**src/rtl/mux_pkg.sv**
```systemverilog
// Shared constants and state encoding for the 8-to-1 selector datapath
// and its round-robin arbiter.
package mux_pkg;

   localparam int NUM_REQ = 8;
   localparam int SEL_W   = 3;

   typedef enum logic {
      IDLE  = 1'b0,
      GRANT = 1'b1
   } state_t;

endpackage

```
**src/rtl/mux8to1.sv**
```systemverilog
// Existing 8-to-1 single-bit selector, gated so that a disabled path
// always reads as 0.
module mux8to1 (
   input  logic [7:0] d,
   input  logic [2:0] s,
   input  logic       en,
   output logic       y
);

   assign y = en & d[s];

endmodule

```
**src/rtl/rr_pick8.sv**
```systemverilog
// Combinational round-robin priority search.
// Finds the first set request at or after ptr, wrapping modulo 8.
module rr_pick8
   import mux_pkg::*;
(
   input  logic [NUM_REQ-1:0] req,
   input  logic [SEL_W-1:0]   ptr,
   output logic               found,
   output logic [SEL_W-1:0]   idx
);

   logic [SEL_W-1:0] cand;

   // Scan from the farthest offset down to ptr, so the nearest hit lands last.
   always_comb begin
      found = 1'b0;
      idx   = '0;
      cand  = '0;
      for (int i = NUM_REQ - 1; i >= 0; i--) begin
         cand = ptr + SEL_W'(i);
         if (req[cand]) begin
            found = 1'b1;
            idx   = cand;
         end
      end
   end

endmodule

```
**src/rtl/rr_mux8_arbiter.sv**
```systemverilog
// Round-robin arbiter for eight requesters, with bounded grant bursts.
// The granted requester's data bit is routed to dout through the 8-to-1 mux.
module rr_mux8_arbiter
   import mux_pkg::*;
#(
   parameter int MAX_HOLD = 4,
   parameter int CNT_W    = 4
) (
   input  logic               clk,
   input  logic               rst_n,
   input  logic [7:0]         req,
   input  logic [7:0]         din,
   output logic [7:0]         grant,
   output logic [2:0]         sel,
   output logic               valid,
   output logic               dout,
   output logic [CNT_W-1:0]   hold_cnt
);

   state_t             state, state_nxt;
   logic [SEL_W-1:0]   ptr, ptr_nxt;
   logic [SEL_W-1:0]   sel_nxt;
   logic [CNT_W-1:0]   cnt_nxt;
   logic [NUM_REQ-1:0] grant_nxt;
   logic [SEL_W-1:0]   pick_ptr;
   logic [SEL_W-1:0]   pick_idx;
   logic               pick_found;
   logic               keep;

   // One search serves both cases: from ptr when idle, from sel+1 on release.
   assign pick_ptr = (state == GRANT) ? sel + SEL_W'(1) : ptr;
   assign keep     = req[sel] && (hold_cnt < CNT_W'(MAX_HOLD));
   assign valid    = (state == GRANT);

   rr_pick8 u_pick (
      .req   (req),
      .ptr   (pick_ptr),
      .found (pick_found),
      .idx   (pick_idx)
   );

   mux8to1 u_mux (
      .d  (din),
      .s  (sel),
      .en (valid),
      .y  (dout)
   );

   always_ff @(posedge clk or negedge rst_n) begin
      if (!rst_n) begin
         state    <= IDLE;
         ptr      <= '0;
         sel      <= '0;
         hold_cnt <= '0;
         grant    <= '0;
      end else begin
         state    <= state_nxt;
         ptr      <= ptr_nxt;
         sel      <= sel_nxt;
         hold_cnt <= cnt_nxt;
         grant    <= grant_nxt;
      end
   end

   // Release and re-grant share one edge, so valid has no bubble on handover.
   always_comb begin
      state_nxt = state;
      ptr_nxt   = ptr;
      sel_nxt   = sel;
      cnt_nxt   = hold_cnt;
      grant_nxt = grant;
      case (state)
         IDLE: begin
            if (pick_found) begin
               state_nxt = GRANT;
               sel_nxt   = pick_idx;
               cnt_nxt   = CNT_W'(1);
               grant_nxt = NUM_REQ'(1) << pick_idx;
            end
         end
         GRANT: begin
            if (keep) begin
               cnt_nxt = hold_cnt + CNT_W'(1);
            end else begin
               ptr_nxt = sel + SEL_W'(1);
               if (pick_found) begin
                  sel_nxt   = pick_idx;
                  cnt_nxt   = CNT_W'(1);
                  grant_nxt = NUM_REQ'(1) << pick_idx;
               end else begin
                  state_nxt = IDLE;
                  sel_nxt   = '0;
                  cnt_nxt   = '0;
                  grant_nxt = '0;
               end
            end
         end
         default: begin
            state_nxt = IDLE;
            sel_nxt   = '0;
            cnt_nxt   = '0;
            grant_nxt = '0;
         end
      endcase
   end

endmodule

```
**config.mk**
```make
export PLATFORM = ihp-sg13g2
export DESIGN_NAME = rr_mux8_arbiter
export DESIGN_NICKNAME = d
export VERILOG_FILES = /design/src/rtl/mux_pkg.sv /design/src/rtl/mux8to1.sv /design/src/rtl/rr_pick8.sv /design/src/rtl/rr_mux8_arbiter.sv
export SDC_FILE = /design/constraint.sdc
export NUM_CORES = 1
export LEC_CHECK = 0
export ABC_CLOCK_PERIOD_IN_PS = 2620
export BUFFER_PORTS_ARGS = -buffer_cell sg13g2_buf_2
export CAP_MARGIN = 20
export CORE_UTILIZATION = 50
export DETAILED_ROUTE_END_ITERATION = 6
export PLACE_DENSITY_LB_ADDON = 0.08
export SYNTH_ARGS = -nofsm -noshare
export SYNTH_HDL_FRONTEND = slang
export SYNTH_SLANG_ARGS = --single-unit
```
**constraint.sdc**
```tcl
create_clock -name clk -period 2.62 [get_ports clk]
set_input_delay 0.131 -clock clk [delete_from_list [all_inputs] [get_ports clk]]
set_output_delay 0.131 -clock clk [all_outputs]
set_load 0.1 [all_outputs]
```
==> out/metrics.cfg, run 1 <==
[clock_tree]
clk_path_buf_depth=2
htreeDepth=2
cts_tree=built
cts_resized=0
path_clk_slew_ns=0.04
cts_hold_buf=0
cts_root_buffer=buf_4
postCtsSetupBuffers=0
cts.sinks=18
cts_buffers=5
clk_latency_ns=0.19

[layout]
fillerInstances=387
fin_util_pct=57.6
antenna_cells=0
drive_gt1_share_pct=17.5
final_nets=298
final_cell_area_um2=3790
syn_to_final_growth_pct=8.51

[synthesis]
muxShareOfSynthArea_pct=19.2
dominantRegCellSynth=dfrbpq_1
synth_xor_area_share_pct=1.66
yosysMostFrequentCell=nand2_1
synth_top_area_share_pct=25.2
ys_seq_elements=18
seq_area_frac_synth_pct=25.2
syn-instance-count=237
netlist_area_um2=3500
synth_top_area_cell=dfrbpq_1
synth_cell_types=37
synth_comb_area_leader=simple AND/OR/NAND/NOR gates
synthTopCellsByCount=nand2_1 (31), o21ai_1 (27), dfrbpq_1 (18)
synthTopCellsByArea=dfrbpq_1 (25%), mux4_1 (11%), mux2_1 (8.3%), o21ai_1 (7.0%), nand2_1 (6.4%)
yosys.area_share.simple_pct=25.9
syn-num-nets=255
ys_warn_count=1
synth_compound_area_share_pct=20.5
synth.avg_cell_area_um2=14.8

[floorplanning]
taps=0
start_util_pct=53.0
fp-row-count=21
pin_count=35
die_width_um=119
die_area_um2=14100
die_height_um=119
core_um2=6590

[sta]
rsz0062_at_grt=no
final_hold_viol_count=0
setup_tns_ns=0
final.min_clock_period_ns=2.33
period_share_pct=89.1
drv_fanout=0
max_freq_mhz=428
whs_ns=0.142
clock_skew_ns=0.00413
setup_viol=0
relSlewSlack_pct=85.8
maxSlewViolCount=0
worstMarginPinSlew_ns=0.355

[pwr]
irDropWorstVdd_mv=9.29
leakagePower_nw=191
p_per_area_nw_per_um2=771
power.total_mw=2.92

[drt]
ant_nets=0
drc=0
dr.pass1.iters=4
post_drt_wl_per_cell_um=26.1
drt-initial-drc-count=197
vias=1920
routed_via_density=6.86
drt_wl_total_um=7300

[grt]
use_metal2_pct=19.6
grt_pass1_vias=1967
antenna_found_initial=0
top_usage_layer=Metal2
grt_usage_pct=7.46
grt_pass1_wl_um=12000
grt_max_degree=9
use_metal3_pct=11.1
use_metal4_pct=0.203
gr-total-overflow=0

[critical_path]
worstPathRequired_ns=2.69
start_kind=flip-flop
timing.rr.end=grant[6]
reg2reg_slack_ns=0.29
cp_data_arrival_time_ns=2.41
critPathMaxFanout=8
crit_path_end_kind=flip-flop
crit_type=reg -> reg
worst-r2r-cell-count=12
r2r_start=sel[0]

[placement]
portBuffers=33
place_congestion=0.505
place_hpwl_um=5960
place_area_um2=3710

[flow_run]
max_cap_viol_count=0

[hold_path]
hp-class=in -> async

[run_status]
status=finished clean

## registers in the layout, indices dropped and copies added, names as in the netlist
signal,cells
valid,1
grant,8
sel,3
ptr,3
hold_cnt,3
## cells in the final DEF, fill, tap and decap left out, drive strengths merged, types with 3 or more instances in the layout
cell type and count:
nand4 3, a21o 10, nor2 11, a22oi 7, dfrbpq 18, o21ai 27
nand2 32, nor4 4, nand2b 5, a21oi 13, nor2b 8, nand3 10
nor3 6, inv 8, mux2 16, and2 9, or2 3, buf 56
mux4 10, a221oi 10, nand3b 3
## power by group
| group | total (mW) | internal (mW) | switching, mW |
|---|---|---|---|
| Combinational | 2.18 | 0.897 | 1.28 |
| Clock | 0.132 | 0.0722 | 0.0596 |
| Sequential | 0.613 | 0.538 | 0.0758 |
## critical path: stages (launching register included)
cell	delay [ns]
dfrbpq_1	0.31
xor2_1	0.22
a21o_1	0.19
buf_1	0.22
a21oi_1	0.07
a22oi_1	0.18
and2_1	0.18
and3_1	0.20
and2_1	0.14
or2_1	0.15
buf_2	0.15
nor3_1	0.07
a21o_1	0.13
## metal layers
metal	vias up	wire length [µm]
Metal5	-	0
Metal4	0	231
Metal3	40	3240
Metal2	894	3820
Metal1	986	-
## layout make-up
type	instances	area, µm²	share of cell area (%)
multi-input cells	197	2350	62.0
flip-flops and latches	18	882	23.2
repair buffers	51	437	11.5
clock buffers	5	72.6	1.91
inverters	6	32.7	0.861
clock inverters	2	10.9	0.287
tie cells	1	7.26	0.191
## stage by stage
stage | setup WS (ns) | instances
2_1_floorplan | 0.362 | 237
3_3_place_gp | 0.313 | 273
3_5_place_dp | 0.318 | 273
4_1_cts | 0.300 | 280
5_1_grt | 0.0948 | 280
6_report | 0.285 | 280
## cell families after synthesis
family | after synthesis
flops | 18
xor+xnor | 4
simple gates | 100
compound gates | 67
buf+inv | 21
other cells | 1
mux | 26
## worst max-delay path by stage
stage	start	to	slack, ns	cells past startpoint
2_1_floorplan	sel[0]	grant[7]	0.36	11
5_1_grt	valid	grant[6]	0.09	13
4_1_cts	sel[0]	grant[6]	0.30	12
3_5_place_dp	sel[0]	grant[6]	0.32	12
6_report	sel[0]	grant[6]	0.29	12
3_3_place_gp	sel[0]	grant[6]	0.31	12
(Power assumes the default switching activity.)
==> inputs of run 2 (changes only) <==
--- a/config.mk
+++ b/config.mk
@@ -8,7 +8,8 @@
 export ABC_CLOCK_PERIOD_IN_PS = 2620
 export BUFFER_PORTS_ARGS = -buffer_cell sg13g2_buf_2
 export CAP_MARGIN = 20
-export CORE_UTILIZATION = 50
+export CORE_UTILIZATION = 48
+export CTS_CLUSTER_SIZE = 4
 export DETAILED_ROUTE_END_ITERATION = 6
 export PLACE_DENSITY_LB_ADDON = 0.08
 export SYNTH_ARGS = -nofsm -noshare
==> out/metrics.cfg, run 2 (synthesis gave the netlist of run 1 again) <==
[critical_path]
cp_data_arrival_time_ns=2.46  ; +0.05 ns
start_kind=flip-flop
worstPathRequired_ns=2.69  ; about the same
crit_type=reg -> reg
crit_path_end_kind=flip-flop
critPathMaxFanout=8  ; unchanged

[sta]
clock_skew_ns=0.00330  ; -0.000833 ns
setup_viol=0  ; unchanged
worstMarginPinSlew_ns=0.321  ; -0.0345 ns
drv_fanout=0  ; unchanged
rsz0062_at_grt=no
setup_slack_ns=0.234  ; -0.0518 ns
whs_ns=0.157  ; +0.0156 ns
maxSlewViolCount=0  ; unchanged
setup_tns_ns=0  ; unchanged
max_freq_mhz=419  ; -2.2%
relSlewSlack_pct=87.2  ; +1.4 points
final.min_clock_period_ns=2.39  ; +0.0518 ns
final_hold_viol_count=0  ; unchanged
period_share_pct=91.1  ; +2.0 points

[placement]
dp_slack_ns=0.254  ; -0.0642 ns
place_hpwl_um=6160  ; +3.3%
portBuffers=33  ; unchanged
place_congestion=0.502  ; -0.71%

[layout]
multi_input_area_um2=2350  ; unchanged
final_common_cell=buf_2
layout_common_cells=buf_2 (33), nand2_1 (31), o21ai_1 (27), buf_1 (21), dfrbpq_1 (18)
fillerInstances=435  ; +12%
final_nets=301  ; +1.0%
regArea_um2=882  ; unchanged
largest_reg_flops=8  ; unchanged
fin_util_pct=53.9  ; -3.7 points
drive_gt1_share_pct=15.9  ; -1.6 points
antenna_cells=0  ; unchanged
syn_to_final_growth_pct=8.93
top_register=grant

[floorplanning]
die_area_um2=14500  ; +2.9%
core_um2=7070  ; +7.2%
start_util_pct=49.5  ; -3.6 points
die_height_um=120  ; +1.5%
pin_count=35  ; unchanged
die_width_um=120  ; +1.5%
taps=0  ; unchanged
fp-row-count=22  ; +4.8%

[grt]
grt_pass1_vias=1936  ; -1.6%
grt_pass1_wl_um=12000  ; +0.43%
antenna_found_initial=0  ; unchanged
grt_max_degree=9  ; unchanged
gr-total-overflow=0  ; unchanged
grt_usage_pct=7.35  ; -0.12 points

[hold_path]
hp-class=in -> async

[run_status]
status=finished clean

[drt]
drt_wl_total_um=7460  ; +2.2%
routed_via_density=6.87  ; +0.13%
dr.pass1.iters=4  ; unchanged
drt-initial-drc-count=112  ; -43%
vias=1943  ; +1.2%
ant_nets=0  ; unchanged
post_drt_wl_per_cell_um=26.3  ; +1.1%
drc=0  ; unchanged

[clock_tree]
cts_buffers=5  ; unchanged
path_clk_slew_ns=0.04  ; about the same
cts_root_buffer=buf_4
postCtsSetupBuffers=0  ; unchanged
clk_path_buf_depth=2  ; unchanged
cts_hold_buf=0  ; unchanged
cts_resized=0  ; unchanged
cts.sinks=18  ; unchanged
clk_latency_ns=0.18  ; about the same
htreeDepth=2  ; unchanged
cts_tree=built

[flow_run]
max_cap_viol_count=0  ; unchanged

run 2: cell count changes in the layout (fill, tap and decap cells not counted):
cell / delta
buf_2: -4
buf_1: +7
run 2: area by class of cell:
cell class              instances  share of cell area (%)
clock buffers                   5                    1.91
clock inverters                 2                   0.286
inverters                       6                   0.858
multi-input cells             197                    61.7
flip-flops and latches         18                    23.2
tie cells                       1                   0.191
repair buffers                 54                    11.9
run 2: final timing paths:
path / startpoint / end / slack (ns) / cells after the start
max: valid / grant[6] / 0.23 / 12
min: rst_n / hold_cnt[2] / 0.16 / 1
max reg2reg: valid / grant[6] / 0.23 / 12
min reg2reg: grant[1] / grant[1] / 0.28 / 2
max in group asynchronous: rst_n / grant[4] / 2.17 / 2
min in group clk: grant[1] / grant[1] / 0.28 / 2
run 2: per-layer routing:
layer	part of all wire, %	GRT usage [%]	wire length [µm]	vias to the layer above
Metal1	-	-	-	994
Metal2	51	19.0	3810	897
Metal3	44	11.2	3310	52
Metal4	4.6	0.132	340	0
Metal5	0	0	0	-
run 2: per-stage QoR:
step / std cells / cell area, µm²
final: 283 / 3810
after global routing: 283 / 3810
after CTS: 283 / 3810
after detailed placement: 276 / 3720
after global placement: 276 / 3720
after floorplan: 237 / 3500
run 2: critical path, stage by stage, from the launching register on:
cell      delay [ns]
dfrbpq_1        0.26
buf_1           0.16
nor2b_2         0.08
nor2_2          0.10
buf_1           0.24
mux2_1          0.28
nor4_1          0.25
and3_1          0.25
and2_1          0.14
or2_1           0.15
buf_1           0.18
and2_1          0.13
a21o_1          0.07
Power of run 2 is left out: the tool's default activity adds up to more than one toggle a clock period on the data nets, which glitch-free logic cannot reach.
==> inputs of run 3 (changes only) <==
--- a/config.mk
+++ b/config.mk
@@ -5,7 +5,7 @@
 export SDC_FILE = /design/constraint.sdc
 export NUM_CORES = 1
 export LEC_CHECK = 0
-export ABC_CLOCK_PERIOD_IN_PS = 2620
+export ABC_CLOCK_PERIOD_IN_PS = 2900
 export BUFFER_PORTS_ARGS = -buffer_cell sg13g2_buf_2
 export CAP_MARGIN = 20
 export CORE_UTILIZATION = 48
==> constraint.sdc (replaced) <==
create_clock -name clk -period 2.9 [get_ports clk]
set_input_delay 0.145 -clock clk [delete_from_list [all_inputs] [get_ports clk]]
set_output_delay 0.145 -clock clk [all_outputs]
set_load 0.1 [all_outputs]
==> out/metrics.cfg, run 3 (synthesis gave the netlist of run 1 again) <==
[run_status]
status=finished clean

[grt]
antenna_found_initial=0  ; unchanged
grt_pass1_wl_um=12000  ; -0.37%
grt_max_degree=9  ; unchanged
gr-total-overflow=0  ; unchanged
grt_usage_pct=7.25  ; -0.093 points
grt_pass1_vias=1955  ; +0.98%

[clock_tree]
htreeDepth=2  ; unchanged
cts_buffers=5  ; unchanged
clk_path_buf_depth=2  ; unchanged
cts.sinks=18  ; unchanged
postCtsSetupBuffers=0  ; unchanged
clk_latency_ns=0.18  ; about the same
cts_hold_buf=0  ; unchanged
cts_resized=0  ; unchanged
path_clk_slew_ns=0.04  ; about the same
cts_tree=built
cts_root_buffer=buf_4

[flow_run]
max_cap_viol_count=0  ; unchanged

[floorplanning]
die_width_um=120  ; unchanged
pin_count=35  ; unchanged
core_um2=7070  ; unchanged
die_height_um=120  ; unchanged
die_area_um2=14500  ; unchanged
taps=0  ; unchanged
start_util_pct=49.5  ; unchanged
fp-row-count=22  ; unchanged

[critical_path]
critPathSlowestCell=dfrbpq_1
worstPathRequired_ns=2.96  ; +0.27 ns
critPathMaxFanout=8  ; unchanged
crit_cells=12  ; unchanged
crit_end=grant[0]
reg2reg_slack_ns=0.49  ; +0.25 ns
timing.rr.end=grant[0]
worst-r2r-cell-count=12  ; unchanged
critical-path-max-stage-delay_ns=0.25  ; -0.03 ns
start_kind=flip-flop
crit_chain=buf_2 -> nor2b_2 -> nor2_2 -> buf_1 -> mux2_1 -> mux4_1 -> nand3b_1 -> a22oi_1 -> or4_1 -> nand3_1 -> or3_1 -> o21ai_1
crit_type=reg -> reg
r2r_start=valid
crit_buf_inv=2  ; -1
critical_path.top_delay_family=simple AND/OR/NAND/NOR gates
cp_data_arrival_time_ns=2.47  ; about the same
crit_path_start=valid
crit_path_end_kind=flip-flop

[sta]
max_freq_mhz=414  ; -1.1%
setup_tns_ns=0  ; unchanged
worstMarginPinSlew_ns=0.398  ; +0.0775 ns
final.min_clock_period_ns=2.41  ; +0.0274 ns
relSlewSlack_pct=84.1  ; -3.1 points
final_hold_viol_count=0  ; unchanged
setup_viol=0  ; unchanged
maxSlewViolCount=0  ; unchanged
period_share_pct=83.2  ; -7.9 points
clock_skew_ns=0.00101  ; -0.00229 ns
rsz0062_at_grt=no
drv_fanout=0  ; unchanged

[drt]
post_drt_wl_per_cell_um=26.5  ; +0.44%
ant_nets=0  ; unchanged
dr.pass1.iters=4  ; unchanged
vias=1940  ; -0.15%
drc=0  ; unchanged
routed_via_density=6.95  ; +1.3%
drt-initial-drc-count=128  ; +14%
drt_wl_total_um=7380  ; -0.98%

[layout]
fin_util_pct=53.5  ; -0.36 points
final_common_cell=buf_2
syn_to_final_growth_pct=8.20
fillerInstances=440  ; +1.1%
layout_common_cells=buf_2 (35), nand2_1 (31), o21ai_1 (27), dfrbpq_1 (18), mux2_1 (16)
drive_gt1_share_pct=16.8  ; +0.94 points
final_nets=297  ; -1.3%
largest_reg_flops=8  ; unchanged
antenna_cells=0  ; unchanged
top_register=grant

[placement]
portBuffers=33  ; unchanged
place_hpwl_um=6040  ; -2.0%
place_congestion=0.499  ; -0.66%

[hold_path]
hp-class=in -> async

[run 3: cell count changes in the layout (fill, tap and decap cells not counted)]
cell / delta
buf_2: +2
buf_1: -6
[run 3: per-layer routing]
metal | vias up | GRT usage, % | routed length [µm] | part of all wire, %
Metal4 | 0 | 0.132 | 191 | 2.6
Metal3 | 58 | 10.8 | 3220 | 44
Metal2 | 892 | 19.1 | 3970 | 54
Metal1 | 990 | - | - | -
Metal5 | - | 0 | 0 | 0
[run 3: cell type report]
class / instances / area, µm² / share of cell area, %
repair buffers: 50 / 426 / 11.3
clock buffers: 5 / 72.6 / 1.92
flip-flops and latches: 18 / 882 / 23.3
tie cells: 1 / 7.26 / 0.192
multi-input cells: 197 / 2350 / 62.2
clock inverters: 2 / 10.9 / 0.288
inverters: 6 / 32.7 / 0.863
[run 3: how the worst min path moves through the flow]
stage	startpoint	to	slack (ns)	cells after the start
floorplan	rst_n	grant[0]	0.24	0
global placement	grant[2]	grant[2]	0.27	2
CTS	rst_n	hold_cnt[0]	0.17	1
global route	rst_n	hold_cnt[0]	0.16	1
detailed placement	grant[4]	grant[4]	0.28	2
finish	rst_n	hold_cnt[0]	0.18	1
[run 3: through the flow]
stage | instances | instance area, µm² | setup slack (ns) | hold slack [ns]
2_1_floorplan | 237 | 3500 | 0.642 | 0.242
3_3_place_gp | 272 | 3700 | 0.465 | 0.273
3_5_place_dp | 272 | 3700 | 0.491 | 0.276
4_1_cts | 279 | 3780 | 0.477 | 0.171
5_1_grt | 279 | 3780 | 0.270 | 0.164
6_report | 279 | 3780 | 0.486 | 0.176
Power of run 3 is left out for the same reason.
